<file path="config.mk">
export PLATFORM = ihp-sg13g2
export DESIGN_NAME = logicap_capture
export DESIGN_NICKNAME = d
export VERILOG_FILES = /design/src/rtl/logicap_pkg.sv /design/src/rtl/axis_skid_out.sv /design/src/rtl/logicap_capture.sv
export SDC_FILE = /design/constraint.sdc
export NUM_CORES = 1
export LEC_CHECK = 0
export BUFFER_PORTS_ARGS = -buffer_cell sg13g2_buf_2
export CAP_MARGIN = 20
export CORE_AREA = 18 18 183 186
export DETAILED_ROUTE_END_ITERATION = 10
export DIE_AREA = 0 0 201 204
export PLACE_DENSITY = 0.8
export SLEW_MARGIN = 5
export SYNTH_ARGS = -nofsm -noshare
export SYNTH_HDL_FRONTEND = slang
export SYNTH_SLANG_ARGS = --single-unit
</file>
<file path="constraint.sdc">
create_clock -name slave_clk -period 2.6 [get_ports slave_clk]
set_clock_uncertainty 0.05 [all_clocks]
set_input_delay 0.13 -clock slave_clk [delete_from_list [all_inputs] [get_ports slave_clk]]
set_output_delay 0.13 -clock slave_clk [all_outputs]
set_load 0.005 [all_outputs]
</file>
<file path="src/rtl/logicap_pkg.sv">
// rtl/logicap_pkg.sv - shared types and constants for the logic analyser capture path
package logicap_pkg;

    typedef enum logic [2:0] {
        ST_IDLE,
        ST_ARMED,
        ST_CAPTURE,
        ST_DRAIN,
        ST_DONE
    } state_t;

    localparam logic TRIG_LEVEL = 1'b0;
    localparam logic TRIG_EDGE  = 1'b1;

endpackage

</file>
<file path="src/rtl/axis_skid_out.sv">
// rtl/axis_skid_out.sv - two-entry stream output buffer that drops instead of back-pressuring
module axis_skid_out #(
    parameter int dataw = 32
) (
    input  logic             clk,
    input  logic             reset,
    input  logic             flush,
    input  logic             push,
    input  logic [dataw-1:0] push_data,
    input  logic             push_last,
    output logic             drop,
    output logic [dataw-1:0] m_tdata,
    output logic             m_tvalid,
    output logic             m_tlast,
    input  logic             m_tready
);

    logic [dataw-1:0] out_data_q, out_data_d;
    logic             out_last_q, out_last_d;
    logic             out_valid_q, out_valid_d;
    logic [dataw-1:0] hold_data_q, hold_data_d;
    logic             hold_last_q, hold_last_d;
    logic             hold_valid_q, hold_valid_d;

    always_comb begin
        out_data_d   = out_data_q;
        out_last_d   = out_last_q;
        out_valid_d  = out_valid_q;
        hold_data_d  = hold_data_q;
        hold_last_d  = hold_last_q;
        hold_valid_d = hold_valid_q;
        drop         = 1'b0;

        if (out_valid_q && m_tready) begin
            out_valid_d = 1'b0;
        end

        if (flush) begin
            hold_valid_d = 1'b0;
        end else if (!out_valid_d && hold_valid_q) begin
            out_data_d   = hold_data_q;
            out_last_d   = hold_last_q;
            out_valid_d  = 1'b1;
            hold_valid_d = 1'b0;
        end

        // Occupancy is judged after the handshake has freed its entry.
        if (push) begin
            if (!out_valid_d) begin
                out_data_d  = push_data;
                out_last_d  = push_last;
                out_valid_d = 1'b1;
            end else if (!hold_valid_d) begin
                hold_data_d  = push_data;
                hold_last_d  = push_last;
                hold_valid_d = 1'b1;
            end else begin
                drop = 1'b1;
                if (push_last) begin
                    hold_data_d = push_data;
                    hold_last_d = 1'b1;
                end
            end
        end
    end

    always_ff @(posedge clk) begin
        if (reset) begin
            out_data_q   <= '0;
            out_last_q   <= 1'b0;
            out_valid_q  <= 1'b0;
            hold_data_q  <= '0;
            hold_last_q  <= 1'b0;
            hold_valid_q <= 1'b0;
        end else begin
            out_data_q   <= out_data_d;
            out_last_q   <= out_last_d;
            out_valid_q  <= out_valid_d;
            hold_data_q  <= hold_data_d;
            hold_last_q  <= hold_last_d;
            hold_valid_q <= hold_valid_d;
        end
    end

    assign m_tdata  = out_data_q;
    assign m_tvalid = out_valid_q;
    assign m_tlast  = out_last_q;

endmodule

</file>
<file path="src/rtl/logicap_capture.sv">
// rtl/logicap_capture.sv - probe sampling, masked trigger and fixed-length window streaming
module logicap_capture
    import logicap_pkg::*;
#(
    parameter int dataw = 32,
    parameter int lenw  = 16,
    parameter int dropw = 16
) (
    input  logic             slave_clk,
    input  logic             reset,
    input  logic [dataw-1:0] probe,
    input  logic             sample_en,
    input  logic             arm,
    input  logic             abort,
    input  logic [lenw-1:0]  capture_len,
    input  logic [dataw-1:0] trig_mask,
    input  logic [dataw-1:0] trig_value,
    input  logic             trig_edge,
    output logic [dataw-1:0] m_tdata,
    output logic             m_tvalid,
    output logic             m_tlast,
    input  logic             m_tready,
    output logic             busy,
    output logic             triggered,
    output logic             done,
    output logic             overrun,
    output logic [dropw-1:0] drop_count
);

    state_t           state_q, state_d;
    logic [lenw-1:0]  len_q, len_d;
    logic [lenw-1:0]  count_q, count_d;
    logic             edge_q, edge_d;
    logic             prev_match_q, prev_match_d;
    logic             triggered_q, triggered_d;
    logic             done_q, done_d;
    logic             overrun_q, overrun_d;
    logic [dropw-1:0] drop_count_q, drop_count_d;

    logic             match;
    logic             trig;
    logic [lenw-1:0]  count_inc;
    logic             push, push_last, flush, drop;

    assign match     = ((probe ^ trig_value) & trig_mask) == '0;
    assign count_inc = count_q + 1'b1;

    always_comb begin
        state_d      = state_q;
        len_d        = len_q;
        count_d      = count_q;
        edge_d       = edge_q;
        prev_match_d = prev_match_q;
        triggered_d  = triggered_q;
        done_d       = done_q;
        overrun_d    = overrun_q;
        drop_count_d = drop_count_q;
        push         = 1'b0;
        push_last    = 1'b0;
        flush        = 1'b0;
        trig         = 1'b0;

        case (state_q)
            ST_IDLE, ST_DONE: begin
                if (arm && !abort && capture_len != '0) begin
                    len_d        = capture_len;
                    edge_d       = trig_edge;
                    count_d      = '0;
                    prev_match_d = 1'b1;
                    triggered_d  = 1'b0;
                    done_d       = 1'b0;
                    overrun_d    = 1'b0;
                    drop_count_d = '0;
                    state_d      = ST_ARMED;
                end
            end
            ST_ARMED: begin
                if (abort) begin
                    flush   = 1'b1;
                    state_d = ST_IDLE;
                end else if (sample_en) begin
                    // prev_match starts at 1 so a level already true at arm is not an edge.
                    trig         = (edge_q == TRIG_EDGE) ? (match && !prev_match_q) : match;
                    prev_match_d = match;
                    if (trig) begin
                        triggered_d = 1'b1;
                        count_d     = lenw'(1);
                        push        = 1'b1;
                        push_last   = (len_q == lenw'(1));
                        state_d     = (len_q == lenw'(1)) ? ST_DRAIN : ST_CAPTURE;
                    end
                end
            end
            ST_CAPTURE: begin
                if (abort) begin
                    flush   = 1'b1;
                    state_d = ST_IDLE;
                end else if (sample_en) begin
                    count_d   = count_inc;
                    push      = 1'b1;
                    push_last = (count_inc == len_q);
                    if (count_inc == len_q) begin
                        state_d = ST_DRAIN;
                    end
                end
            end
            ST_DRAIN: begin
                if (abort) begin
                    flush   = 1'b1;
                    state_d = ST_IDLE;
                end else if (m_tvalid && m_tready && m_tlast) begin
                    done_d  = 1'b1;
                    state_d = ST_DONE;
                end
            end
            default: begin
                state_d = ST_IDLE;
            end
        endcase

        if (drop) begin
            overrun_d = 1'b1;
            if (drop_count_q != '1) begin
                drop_count_d = drop_count_q + 1'b1;
            end
        end
    end

    always_ff @(posedge slave_clk) begin
        if (reset) begin
            state_q      <= ST_IDLE;
            len_q        <= '0;
            count_q      <= '0;
            edge_q       <= TRIG_LEVEL;
            prev_match_q <= 1'b1;
            triggered_q  <= 1'b0;
            done_q       <= 1'b0;
            overrun_q    <= 1'b0;
            drop_count_q <= '0;
        end else begin
            state_q      <= state_d;
            len_q        <= len_d;
            count_q      <= count_d;
            edge_q       <= edge_d;
            prev_match_q <= prev_match_d;
            triggered_q  <= triggered_d;
            done_q       <= done_d;
            overrun_q    <= overrun_d;
            drop_count_q <= drop_count_d;
        end
    end

    axis_skid_out #(
        .dataw(dataw)
    ) u_skid (
        .clk       (slave_clk),
        .reset     (reset),
        .flush     (flush),
        .push      (push),
        .push_data (probe),
        .push_last (push_last),
        .drop      (drop),
        .m_tdata   (m_tdata),
        .m_tvalid  (m_tvalid),
        .m_tlast   (m_tlast),
        .m_tready  (m_tready)
    );

    assign busy       = (state_q != ST_IDLE && state_q != ST_DONE) || m_tvalid;
    assign triggered  = triggered_q;
    assign done       = done_q;
    assign overrun    = overrun_q;
    assign drop_count = drop_count_q;

endmodule
</file>
Word-level counts from Yosys, hierarchy flattened
Cells that the tools add are included.
{"block": "word_totals", "output_inout_bits": 54, "register_bits": 124, "elab_cells": 145}
{"block": "classes", "eq_ne": 22, "bitwise_logic": 2, "n_reduce_logical": 30, "mux": 74, "addsub": 2}
{"op": "32-bit two-way mux", "n": 6}
{"op": "16-bit two-way mux", "n": 10}
{"op": "16-bit case mux with 3 select lines", "n": 1}
{"op": "1-bit two-way mux", "n": 42}
{"op": "16-bit by 1-bit adder with 16-bit output (second input constant)", "n": 2}
{"op": "32-bit bitwise AND", "n": 1}
{"op": "32-bit zero test", "n": 1}
{"op": "32-bit bitwise XOR", "n": 1}
{"op": "3-bit two-way mux", "n": 9}
{"op": "3-bit != test (second input constant)", "n": 6}
{"op": "16-bit by 1-bit == test with 1-bit output (second input constant)", "n": 1}
{"op": "16-bit == test", "n": 1}
{"op": "16-bit != test (second input constant)", "n": 1}
{"op": "2-bit != test (second input constant)", "n": 8}
{"op": "16-bit nonzero test", "n": 1}
{"op": "3-bit case mux with 4 select lines", "n": 1}
{"op": "1-bit case mux with 2 select lines", "n": 5}
{"op": "4-bit AND reduction", "n": 2}
{"op": "2-bit nonzero test", "n": 4}
{"op": "1-bit logical AND", "n": 7}
{"op": "7-bit AND reduction", "n": 1}
{"op": "3-bit by 2-bit == test with 1-bit output (second input constant)", "n": 2}
{"op": "6-bit AND reduction", "n": 1}
{"op": "3-bit nonzero test", "n": 2}
{"op": "other kinds (11)", "n": 14}

Logic depth before layout (Yosys ltp)
Gate-level depths: netlist of run 1.
{"block": "depth", "depth_word": 12, "mapped_depth": 13}

By module
A second synthesis of run 1 with hierarchy kept.
{"block": "hier_totals", "cells_unflattened": 821, "area_unflattened_um2": 13201.3}
{"mod": "logicap_capture", "seq_area_each_um2": 2743.4, "cells_per_inst": 513, "area_each_um2": 7387.4, "n_inst": 1}
{"mod": "axis_skid_out", "seq_area_each_um2": 3331.2, "cells_per_inst": 308, "area_each_um2": 5813.9, "n_inst": 1}

Least setup slack after synthesis of run 1
Ideal clock, no wire load.
{"block": "synth_path", "path_kind": "register -> register", "startpoint": "register count_q[3]", "endpoint": "register u_skid.hold_data_q[10]", "setup_time_ns": 0.125, "setup_slack_ns": 0.813, "t_arrival_ns": 1.612, "synth_period_minus_slack_ns": 1.787, "path_stages_with_launch": 13, "path_cell_list": "dfrbpq_1 > buf_8 > nand4_1 > buf_2 > nor4_1 > xnor2_1 > nor3_2 > nand4_1 > or4_1 > buf_8 > buf_16 > nand3_1 > nand3_1"}
{"block": "synth_via", "elab_chain_len": 7}
{"element": "start, declared", "line": "logicap_capture.sv:32", "source": "logic [lenw-1:0] count_q, count_d;"}
{"element": "start signal, assigned", "line": "logicap_capture.sv:143", "source": "count_q <= count_d;"}
{"element": "16-bit by 1-bit adder with 16-bit output", "line": "logicap_capture.sv:46", "source": "assign count_inc = count_q + 1'b1;"}
{"element": "16-bit == test", "line": "logicap_capture.sv:101", "source": "push_last = (count_inc == len_q);"}
{"element": "1-bit two-way mux", "line": "logicap_capture.sv:98", "source": "end else if (sample_en) begin"}
{"element": "1-bit two-way mux", "line": "logicap_capture.sv:95", "source": "if (abort) begin"}
{"element": "1-bit case mux with 2 select lines", "line": "logicap_capture.sv:63", "source": "case (state_q)"}
{"element": "2-bit by 1-bit != test with 1-bit output (no line)"}
{"element": "3-bit AND reduction (no line)"}
{"element": "end signal, assigned", "line": "axis_skid_out.sv:79", "source": "hold_data_q <= hold_data_d;"}
{"element": "end, declared", "line": "axis_skid_out.sv:21", "source": "logic [dataw-1:0] hold_data_q, hold_data_d;"}
No other way between the ends.
A chain may end at the register's enable or synchronous reset.

Final worst setup path of run 1
{"block": "layout_path", "startpoint": "input probe[31]", "endpoint": "register u_skid.out_data_q[9], in the netlist u_skid.m_tdata[9]"}
{"block": "layout_via", "elab_chain_len": 10}
{"element": "start, declared", "line": "logicap_capture.sv:11", "source": "input logic [dataw-1:0] probe,"}
{"element": "32-bit bitwise XOR *", "line": "logicap_capture.sv:45", "source": "assign match = ((probe ^ trig_value) & trig_mask) == '0;"}
{"element": "32-bit bitwise AND *", "line": "logicap_capture.sv:45"}
{"element": "32-bit zero test *", "line": "logicap_capture.sv:45"}
{"element": "1-bit logical AND", "line": "logicap_capture.sv:83", "source": "trig = (edge_q == TRIG_EDGE) ? (match && !prev_match_q) : match;"}
{"element": "1-bit two-way mux *", "line": "logicap_capture.sv:83"}
{"element": "1-bit two-way mux *", "line": "logicap_capture.sv:85", "source": "if (trig) begin"}
{"element": "1-bit two-way mux *", "line": "logicap_capture.sv:81", "source": "end else if (sample_en) begin"}
{"element": "1-bit two-way mux *", "line": "logicap_capture.sv:78", "source": "if (abort) begin"}
{"element": "1-bit case mux with 2 select lines *", "line": "logicap_capture.sv:63"}
{"element": "32-bit two-way mux *", "line": "axis_skid_out.sv:48", "source": "if (push) begin"}
{"element": "end signal, assigned", "line": "axis_skid_out.sv:76", "source": "out_data_q <= out_data_d;"}
{"element": "end, declared", "line": "axis_skid_out.sv:18", "source": "logic [dataw-1:0] out_data_q, out_data_d;"}
Mark *: on every way between the ends. The rest lies on a longest branch, timed or not.

==> results.py, run 1 <==
metrics = {
    "outcome": {
        "outcome": "finished with violations",
        "violations": "max-fanout violations",
    },
    "synthesis": {
        "yosysTopAreaCell": "dfrbpq_1",
        "synth_common_cells": "124 x dfrbpq_1, 95 x nand2_1, 90 x nand3_1",
        "syn_area_mm2": 0.0148,
        "synthFlopType": "dfrbpq_1",
        "yosysTopAreaCellShare_pct": 41.1,
        "yosysMostFrequentCell": "dfrbpq_1",
        "ys_ff_latch": 124,
        "synth.area.top_cells": "dfrbpq_1 41%, a22oi_1 6.2%, nand3_1 5.5%",
        "synth_seq_area_share_pct": 41.1,
        "synth.distinct_cells": 39,
        "synth_warnings": 1,
        "syn_inst": 954,
        "syn_area_per_cell_um2": 15.5,
    },
    "critical_path": {
        "setup.worst_path.end_class": "flip-flop",
        "critPathLaunch": "probe[31]",
        "worstPathMaxFanout": 7,
        "worst-setup-path-type": "in -> reg",
        "path_cells": "dlygate4sd3_1 -> buf_2 -> xor2_1 -> a22oi_1 -> nand4_1 -> nor4_2 -> buf_2 -> buf_1 -> a21oi_2 -> nor2_2 -> buf_1 -> a22oi_1 -> a21oi_1 -> dlygate4sd3_1",
        "slowest_delay_ns": 0.37,
        "r2r_start": "state_q[1]$_SDFFE_PP0P_",
        "worstPathRequired_ns": 2.80,
        "cp_slowest_cell": "dlygate4sd3_1",
        "critPathTopFamily": "buffers and inverters",
        "critPathLaunchType": "input pin",
        "arrival_ns": 2.66,
        "cp_num_buf_inv": 6,
    },
    "timing": {
        "timing.slew.headroom_pct": 81.1,
        "setup_viol": 0,
        "rsz0062_at_grt": "no",
        "drv_fanout": 1,
        "min_period_ns": 2.46,
        "tns_ns": 0,
        "drv_slew": 0,
        "period_share_pct": 94.7,
        "fmax_mhz": 406,
        "hold_violations": 0,
        "worst_pin_slew_ns": 0.473,
    },
    "detailed_routing": {
        "drc": 0,
        "wl_um": 36100,
        "vias": 8298,
        "first_pass_iters": 7,
        "final_antenna_net_count": 0,
        "wire_per_inst_um": 26.6,
        "via_per_inst": 6.13,
        "drt_iter0_markers": 644,
    },
    "placement": {
        "place_congestion": 0.581,
        "io_buffers": 172,
        "hpwl_um": 26500,
        "dpl-instance-area_mm2": 0.0166,
    },
    "die": {
        "fp.dieArea_mm2": 0.0410,
        "core_mm2": 0.0274,
        "rows": 44,
        "start_util_pct": 54.0,
        "ioPinCount": 173,
        "n_tap_cell": 0,
        "die_h_um": 204,
        "die_w_um": 201,
    },
    "clock_tree": {
        "ctsLongestPathBuffers": 3,
        "clock_latency_ns": 0.37,
        "clkSinkCount": 124,
        "post_cts_resized": 0,
        "cts_buffers": 49,
        "cts_max_level": 5,
        "cts_tree": "built",
        "cts.clk_slew.worst_paths_ns": 0.02,
        "root_buffer": "buf_8",
    },
    "pwr": {
        "p_per_area_mw_per_mm2": 315,
        "ir_drop_mv": 7.98,
        "p_sw_share_pct": 19.4,
        "p_int_mw": 4.81,
        "p_clk_share_pct": 43.3,
        "p_leak_nw": 662,
        "netSwitchingPower_mw": 1.16,
        "power_frac_seq_pct": 45.8,
        "comb_power_share_pct": 11.0,
    },
    "min_path": {
        "min_from": "probe[9]",
        "hp-class": "in -> reg",
    },
    "global_routing": {
        "grt_remaining_overflow": 0,
        "first_global_vias": 8145,
        "antenna_found_initial": 0,
        "grt_usage_pct": 11.7,
        "grt_max_degree": 17,
        "grt_pass1_wl_um": 55700,
    },
    "flow_run": {
        "drv_cap": 0,
    },
    "layout": {
        "post-route-util_pct": 69.2,
        "fill_cells": 1283,
        "fin_nets": 1471,
        "drive_gt1_share_pct": 17.7,
        "syn_to_final_growth_pct": 28.0,
        "antennaDiodeCount": 0,
        "final_area_mm2": 0.0189,
    },
}
[tightest hold or removal path, delay by kind of cell]
kind                   cells  cell delay (ns)
buffers and inverters      1             0.08
and+or+nand+nor            3             0.20
[area by class of cell]
cell class              instances  area [µm²]  area share, %
clock buffers                  49        1500           7.94
clock inverters                 4        21.8          0.115
inverters                      25         136          0.719
multi-input cells             712        7220           38.1
flip-flops and latches        124        6070           32.1
tie cells                     124         900           4.75
repair buffers                316        3080           16.3
[logic make-up after synthesis]
| family | synth area share, % |
|---|---|
| flops | 41.1 |
| mux | 2.70 |
| xor+xnor | 4.61 |
| simple gates | 26.4 |
| compound gates | 15.2 |
| buf+inv | 10.1 |
| other cells | 0.0491 |
[registers in the layout, indices dropped and copies added, names as in the netlist, 3 cells and up]
signal / count
count_q: 16
drop_count: 16
len_q: 16
state_q: 3
u_skid.hold_data_q: 32
u_skid.m_tdata: 32
[path summary, 6_finish.rpt]
| kind | slack [ns] | depth (start not counted) | endpoint |
|---|---|---|---|
| max reg2reg | 0.31 | 11 | u_skid.m_tdata[9]$_SDFF_PP0_ |
| max | 0.14 | 14 | u_skid.m_tdata[9]$_SDFF_PP0_ |
| min reg2reg | 0.24 | 2 | u_skid.m_tdata[29]$_SDFF_PP0_ |
| min | 0.04 | 4 | u_skid.hold_data_q[9]$_SDFFE_PP0P_ |
[timing repair]
| item | 4_1_cts | 5_1_grt |
|---|---|---|
| endpoints found under the setup margin | 0 | 1 |
| setup buffers | 0 | 2 |
| hold endpoints to repair | 55 | 0 |
| hold buffers | 51 | 0 |
[metal layers]
layer / vias up / GRT usage [%] / wire [µm]
Metal1: 4145 / - / -
Metal2: 3823 / 31.1 / 19800
Metal3: 328 / 16.7 / 14500
Metal4: 2 / 0.200 / 1800
Metal5: - / 0 / 31
[cell usage in the layout, fill, tap and decap left out, types with 14 or more instances in the layout]
master,instances
nor2b_1,44
dlygate4sd3_1,51
buf_16,16
and2_1,24
o21ai_1,35
a21o_1,15
a22oi_1,85
buf_1,90
and3_1,37
nand2b_1,14
xor2_1,36
mux2_1,22
nor2_1,42
nand4_1,18
buf_2,174
nand2_1,95
nand3_1,90
nor4_1,20
buf_8,33
a21oi_1,83
dfrbpq_1,124
tiehi,124
inv_1,29
[metrics by stage]
stage | hold slack [ns] | std cells | setup WS [ns] | power, mW
after floorplan | 0.219 | 1077 | 0.813 | 3.15
after global placement | 0.237 | 1248 | 0.391 | 3.33
after detailed placement | 0.239 | 1248 | 0.349 | 3.34
after CTS | 0.0139 | 1352 | 0.0738 | 5.96
after global routing | 0.0300 | 1354 | 0.0261 | 6.15
final | 0.0359 | 1354 | 0.138 | 5.97
[power groups by stage]
stage               registers (mW)  clock network [mW]  logic, mW
floorplan                     2.73                   0      0.416
global placement              2.75                   0      0.577
detailed placement            2.75                   0      0.586
CTS                           2.73                2.59      0.639
global route                  2.74                2.70      0.719
finish                        2.73                2.58      0.655
Note: power is estimated with default switching activity, not from simulation.
==> run 2, diff against run 1 <==
Clock period 2.6 ns to 3 ns, I/O delays scaled along.
==> results.py, run 2 (same netlist as run 1, synthesis figures left out) <==
metrics = {
    "outcome": {
        "outcome": "finished with violations",
        "violations": "max-fanout violations",
    },
    "critical_path": {
        "worstPathRequired_ns": 3.17,
        "critPathLaunchType": "input pin",
        "cp_slowest_cell": "nor4_2",
        "worstPathMaxFanout": 7,
        "setup.worst_path.end_class": "flip-flop",
        "cp_num_buf_inv": 4,
        "arrival_ns": 2.66,
        "slowest_delay_ns": 0.45,
        "critPathTopFamily": "buffers and inverters",
        "path_cells": "dlygate4sd3_1 -> buf_2 -> xor2_1 -> a22oi_1 -> nand4_1 -> nor4_2 -> a21oi_2 -> nor2_2 -> buf_1 -> buf_1 -> a22oi_1 -> a21oi_1",
        "worst-setup-path-type": "in -> reg",
    },
    "pwr": {
        "comb_power_share_pct": 10.9,
        "ir_drop_mv": 5.83,
        "finalPower_mw": 5.15,
        "p_sw_share_pct": 19.1,
        "p_leak_nw": 665,
        "p_per_area_mw_per_mm2": 273,
        "power_frac_seq_pct": 46.0,
        "p_int_mw": 4.17,
        "netSwitchingPower_uw": 983,
        "p_clk_share_pct": 43.1,
    },
    "timing": {
        "hold_violations": 0,
        "fmax_mhz": 401,
        "setup_viol": 0,
        "timing.slew.headroom_pct": 80.5,
        "setup_ws_ns": 0.509,
        "min_period_ns": 2.49,
        "rsz0062_at_grt": "no",
        "drv_slew": 0,
        "drv_fanout": 1,
        "worst_pin_slew_ns": 0.488,
        "period_share_pct": 83.0,
        "tns_ns": 0,
    },
    "layout": {
        "fin_nets": 1463,
        "post-route-util_pct": 68.9,
        "syn_to_final_growth_pct": 27.5,
        "drive_gt1_share_pct": 17.7,
        "mostFrequentLayoutCells": "173 x buf_2, 124 x dfrbpq_1, 124 x tiehi",
        "final_area_mm2": 0.0189,
        "layout_commonest_cell": "buf_2",
        "antennaDiodeCount": 0,
    },
    "die": {
        "die_w_um": 201,
        "core_mm2": 0.0274,
        "die_h_um": 204,
        "start_util_pct": 54.0,
        "rows": 44,
        "fp.dieArea_mm2": 0.0410,
        "n_tap_cell": 0,
        "ioPinCount": 173,
    },
    "clock_tree": {
        "clkSinkCount": 124,
        "cts.clk_slew.worst_paths_ns": 0.03,
        "cts_buffers": 49,
        "root_buffer": "buf_8",
        "ctsLongestPathBuffers": 3,
        "cts_setup_buffers": 0,
        "cts_tree": "built",
        "clock_latency_ns": 0.37,
        "cts_max_level": 5,
        "post_cts_resized": 0,
    },
    "detailed_routing": {
        "drt_iter0_markers": 640,
        "wl_metal3_um": 14100,
        "wl_um": 35200,
        "maxUsedRoutingLayer": "Metal5",
        "drt-metal2-wl_um": 19100,
        "final_antenna_net_count": 0,
        "wl_metal4_um": 1970,
        "first_pass_iters": 5,
        "wire_per_inst_um": 26.1,
        "vias": 8179,
        "via_per_inst": 6.08,
        "drc": 0,
    },
    "global_routing": {
        "grt_max_degree": 17,
        "grt_remaining_overflow": 0,
        "antenna_found_initial": 0,
        "grt_usage_pct": 11.3,
        "grt_pass1_wl_um": 54300,
        "first_global_vias": 8081,
    },
    "flow_run": {
        "drv_cap": 0,
    },
    "placement": {
        "io_buffers": 172,
        "pre_cts_ws_ns": 0.541,
        "place_congestion": 0.578,
        "dpl-instance-area_mm2": 0.0165,
        "hpwl_um": 26300,
    },
    "min_path": {
        "hp-class": "in -> reg",
    },
}
run 2: changes by cell type in the layout (fill, tap and decap cells not counted):
cell,before,now
buf_1,90,85
dlygate4sd3_1,51,49
buf_2,174,173
run 2: through the flow:
| stage | hold slack (ns) | std cells |
|---|---|---|
| after floorplan | 0.219 | 1077 |
| after global placement | 0.237 | 1244 |
| after detailed placement | 0.242 | 1244 |
| after CTS | 0.00187 | 1343 |
| after global routing | 0.0154 | 1346 |
| final | 0.0194 | 1346 |
run 2: layout make-up:
class	count	area, µm²
fillers	1287	8520
multi-input cells	712	7220
flip-flops and latches	124	6070
repair buffers	308	3000
clock buffers	49	1500
tie cells	124	900
inverters	25	136
clock inverters	4	21.8
run 2: final timing paths:
path,to,start,slack (ns),depth (start not counted)
setup reg to reg,u_skid.hold_data_q[20]$_SDFFE_PP0P_,count_q[4]$_SDFFE_PP0P_,0.62,11
hold / removal,u_skid.m_tdata[0]$_SDFF_PP0_,probe[0],0.02,3
hold reg to reg,u_skid.m_tdata[27]$_SDFF_PP0_,u_skid.m_tdata[27]$_SDFF_PP0_,0.24,2
setup / recovery,u_skid.m_tdata[23]$_SDFF_PP0_,probe[31],0.51,12
run 2: power by group through the flow:
stage               Clock (mW)  Sequential, mW  Combinational [mW]
CTS                       2.23            2.37               0.551
detailed placement           0            2.38               0.510
finish                    2.22            2.37               0.564
floorplan                    0            2.37               0.360
global route              2.32            2.37               0.618
global placement             0            2.38               0.502
run 2: worst min-delay path: stages:
cell	delay (ns)
buf_2	0.09
a22oi_1	0.09
a21oi_1	0.07
run 2: timing repair:
action	in CTS	in global routing
hold buffers	46	3
setup endpoints to repair	0	0
hold endpoints to repair	46	3
run 2: per-layer routing:
| metal | up-vias | global-route usage [%] |
|---|---|---|
| Metal5 | - | 0 |
| Metal4 | 2 | 0.285 |
| Metal3 | 323 | 16.6 |
| Metal2 | 3718 | 29.5 |
| Metal1 | 4136 | - |
==> run 3, diff against run 2 <==
Settings changed: CORE_AREA 18 18 183 186 to 18 18 188 191, DIE_AREA 0 0 201 204 to 0 0 206 209, PLACE_DENSITY 0.8 to 0.79.
Clock period 3 ns to 2.14 ns, I/O delays scaled along.
==> results.py, run 3 (same netlist as run 1, synthesis figures left out) <==
metrics = {
    "outcome": {
        "outcome": "finished with violations",
        "violations": "max-fanout violations",
    },
    "critical_path": {
        "worstPathRequired_ns": 2.34,
        "path_cells": "dlygate4sd3_1 -> buf_2 -> xor2_1 -> a22oi_1 -> nand4_1 -> nor4_2 -> a21o_2 -> a21oi_2 -> buf_4 -> nand2_1 -> a21oi_1 -> dlygate4sd3_1",
        "setup.worst_path.end_class": "flip-flop",
        "slowest_delay_ns": 0.39,
        "cp_common_cell": "dlygate4sd3_1",
        "critPathTopFamily": "buffers and inverters",
        "worst-setup-path-type": "in -> reg",
        "critPathLaunch": "probe[25]",
        "worstPathMaxFanout": 7,
        "critPathLaunchType": "input pin",
        "arrival_ns": 2.28,
        "cp_num_buf_inv": 4,
        "r2r_start": "count_q[2]$_SDFFE_PP0P_",
        "cp_slowest_cell": "dlygate4sd3_1",
    },
    "timing": {
        "hold_violations": 0,
        "fmax_mhz": 479,
        "drv_slew": 0,
        "setup_viol": 0,
        "min_period_ns": 2.09,
        "hold_slack_ns": 0.0212,
        "worst_pin_slew_ns": 0.322,
        "timing.slew.headroom_pct": 87.2,
        "drv_fanout": 1,
        "period_share_pct": 97.6,
    },
    "placement": {
        "place_inst": 1257,
        "hpwl_um": 27400,
        "place_congestion": 0.557,
        "io_buffers": 172,
    },
    "global_routing": {
        "grt_pass1_wl_um": 56300,
        "first_global_vias": 8219,
        "grt_usage_pct": 11.3,
        "grt_remaining_overflow": 0,
        "grt_max_degree": 17,
        "antenna_found_initial": 0,
    },
    "clock_tree": {
        "cts_max_level": 5,
        "clock_latency_ns": 0.37,
        "root_buffer": "buf_8",
        "cts.clk_slew.worst_paths_ns": 0.02,
        "cts_buffers": 49,
        "clkSinkCount": 124,
        "ctsLongestPathBuffers": 3,
        "cts_tree": "built",
    },
    "pwr": {
        "p_sw_share_pct": 19.4,
        "ir_drop_mv": 6.60,
        "power_frac_seq_pct": 45.7,
        "netSwitchingPower_mw": 1.41,
        "p_per_area_mw_per_mm2": 378,
        "p_int_mw": 5.87,
        "p_clk_share_pct": 43.0,
        "comb_power_share_pct": 11.3,
        "p_leak_nw": 730,
    },
    "layout": {
        "seqCellArea_mm2": 0.00609,
        "stdcell_count": 1378,
        "mostFrequentLayoutCells": "186 x buf_2, 124 x tiehi, 118 x dfrbpq_1",
        "antennaDiodeCount": 0,
        "multiInputGateArea_mm2": 0.00726,
        "layout_commonest_cell": "buf_2",
        "fin_nets": 1495,
        "syn_to_final_growth_pct": 30.1,
        "drive_gt1_share_pct": 19.4,
        "fill_cells": 1404,
    },
    "die": {
        "fp.dieArea_mm2": 0.0431,
        "ioPinCount": 173,
        "core_mm2": 0.0288,
        "die_w_um": 206,
        "rows": 45,
        "n_tap_cell": 0,
        "die_h_um": 209,
        "start_util_pct": 51.3,
    },
    "detailed_routing": {
        "drc": 0,
        "first_pass_iters": 5,
        "wl_um": 36700,
        "final_antenna_net_count": 0,
        "drt_iter0_markers": 599,
        "via_per_inst": 6.08,
        "wire_per_inst_um": 26.7,
        "vias": 8376,
    },
    "min_path": {
        "hp-class": "in -> reg",
        "min_from": "probe[24]",
    },
    "flow_run": {
        "drv_cap": 0,
    },
}
==> run 3: layout make-up <==
cell class                 instances  area share [%]
multi-input combinational        712            37.7
sequential                       124            31.6
timing repair buffer             340            17.4
clock buffer                      49            7.81
tie                              124            4.67
inverter                          25           0.707
clock inverter                     4           0.113
==> run 3: timing repair <==
| action | 4_1_cts | 5_1_grt |
|---|---|---|
| endpoints found under the setup margin | 0 | 32 |
| endpoints found under the hold margin | 72 | 0 |
| resized for setup | 0 | 15 |
| hold buffers | 54 | 0 |
| setup buffers | 0 | 14 |
==> run 3: final timing paths <==
kind | to | slack [ns] | cells after the start
setup / recovery | u_skid.m_tdata[4]$_SDFF_PP0_ | 0.05 | 12
hold / removal | u_skid.hold_data_q[24]$_SDFFE_PP0P_ | 0.02 | 4
setup reg to reg | u_skid.hold_data_q[4]$_SDFFE_PP0P_ | 0.11 | 12
hold reg to reg | u_skid.m_tdata[31]$_SDFF_PP0_ | 0.24 | 2
==> run 3: layer usage <==
metal	wire length, µm	up-vias	global-route usage [%]
Metal3	14500	294	16.0
Metal4	2160	4	0.759
Metal1	-	4207	-
Metal5	24	-	0
Metal2	20100	3871	29.9
==> run 3: power by group through the flow <==
stage	clock network [mW]	logic (mW)	registers (mW)
floorplan	0	0.505	3.32
global placement	0	0.718	3.35
detailed placement	0	0.733	3.35
CTS	3.14	0.802	3.32
global route	3.28	0.903	3.33
finish	3.13	0.823	3.33
==> run 3: through the flow <==
step | power (mW) | setup TNS (ns) | instance area (µm²) | setup WS (ns) | utilization [%]
after detailed placement | 4.08 | 0 | 16700 | 0.109 | 57.9
final | 7.28 | 0 | 19300 | 0.0505 | 66.8
after floorplan | 3.82 | 0 | 15700 | 0.353 | -
after global placement | 4.06 | 0 | 16700 | 0.131 | 57.9
after global routing | 7.51 | -0.247 | 19300 | -0.0340 | 66.8
after CTS | 7.27 | 0 | 19100 | 0.0319 | 66.2
==> run 3: tightest hold or removal path, stage by stage <==
cell     delay [ns]
buf_2          0.08
and3_1         0.10
nand2_1        0.04
nand3_1        0.07
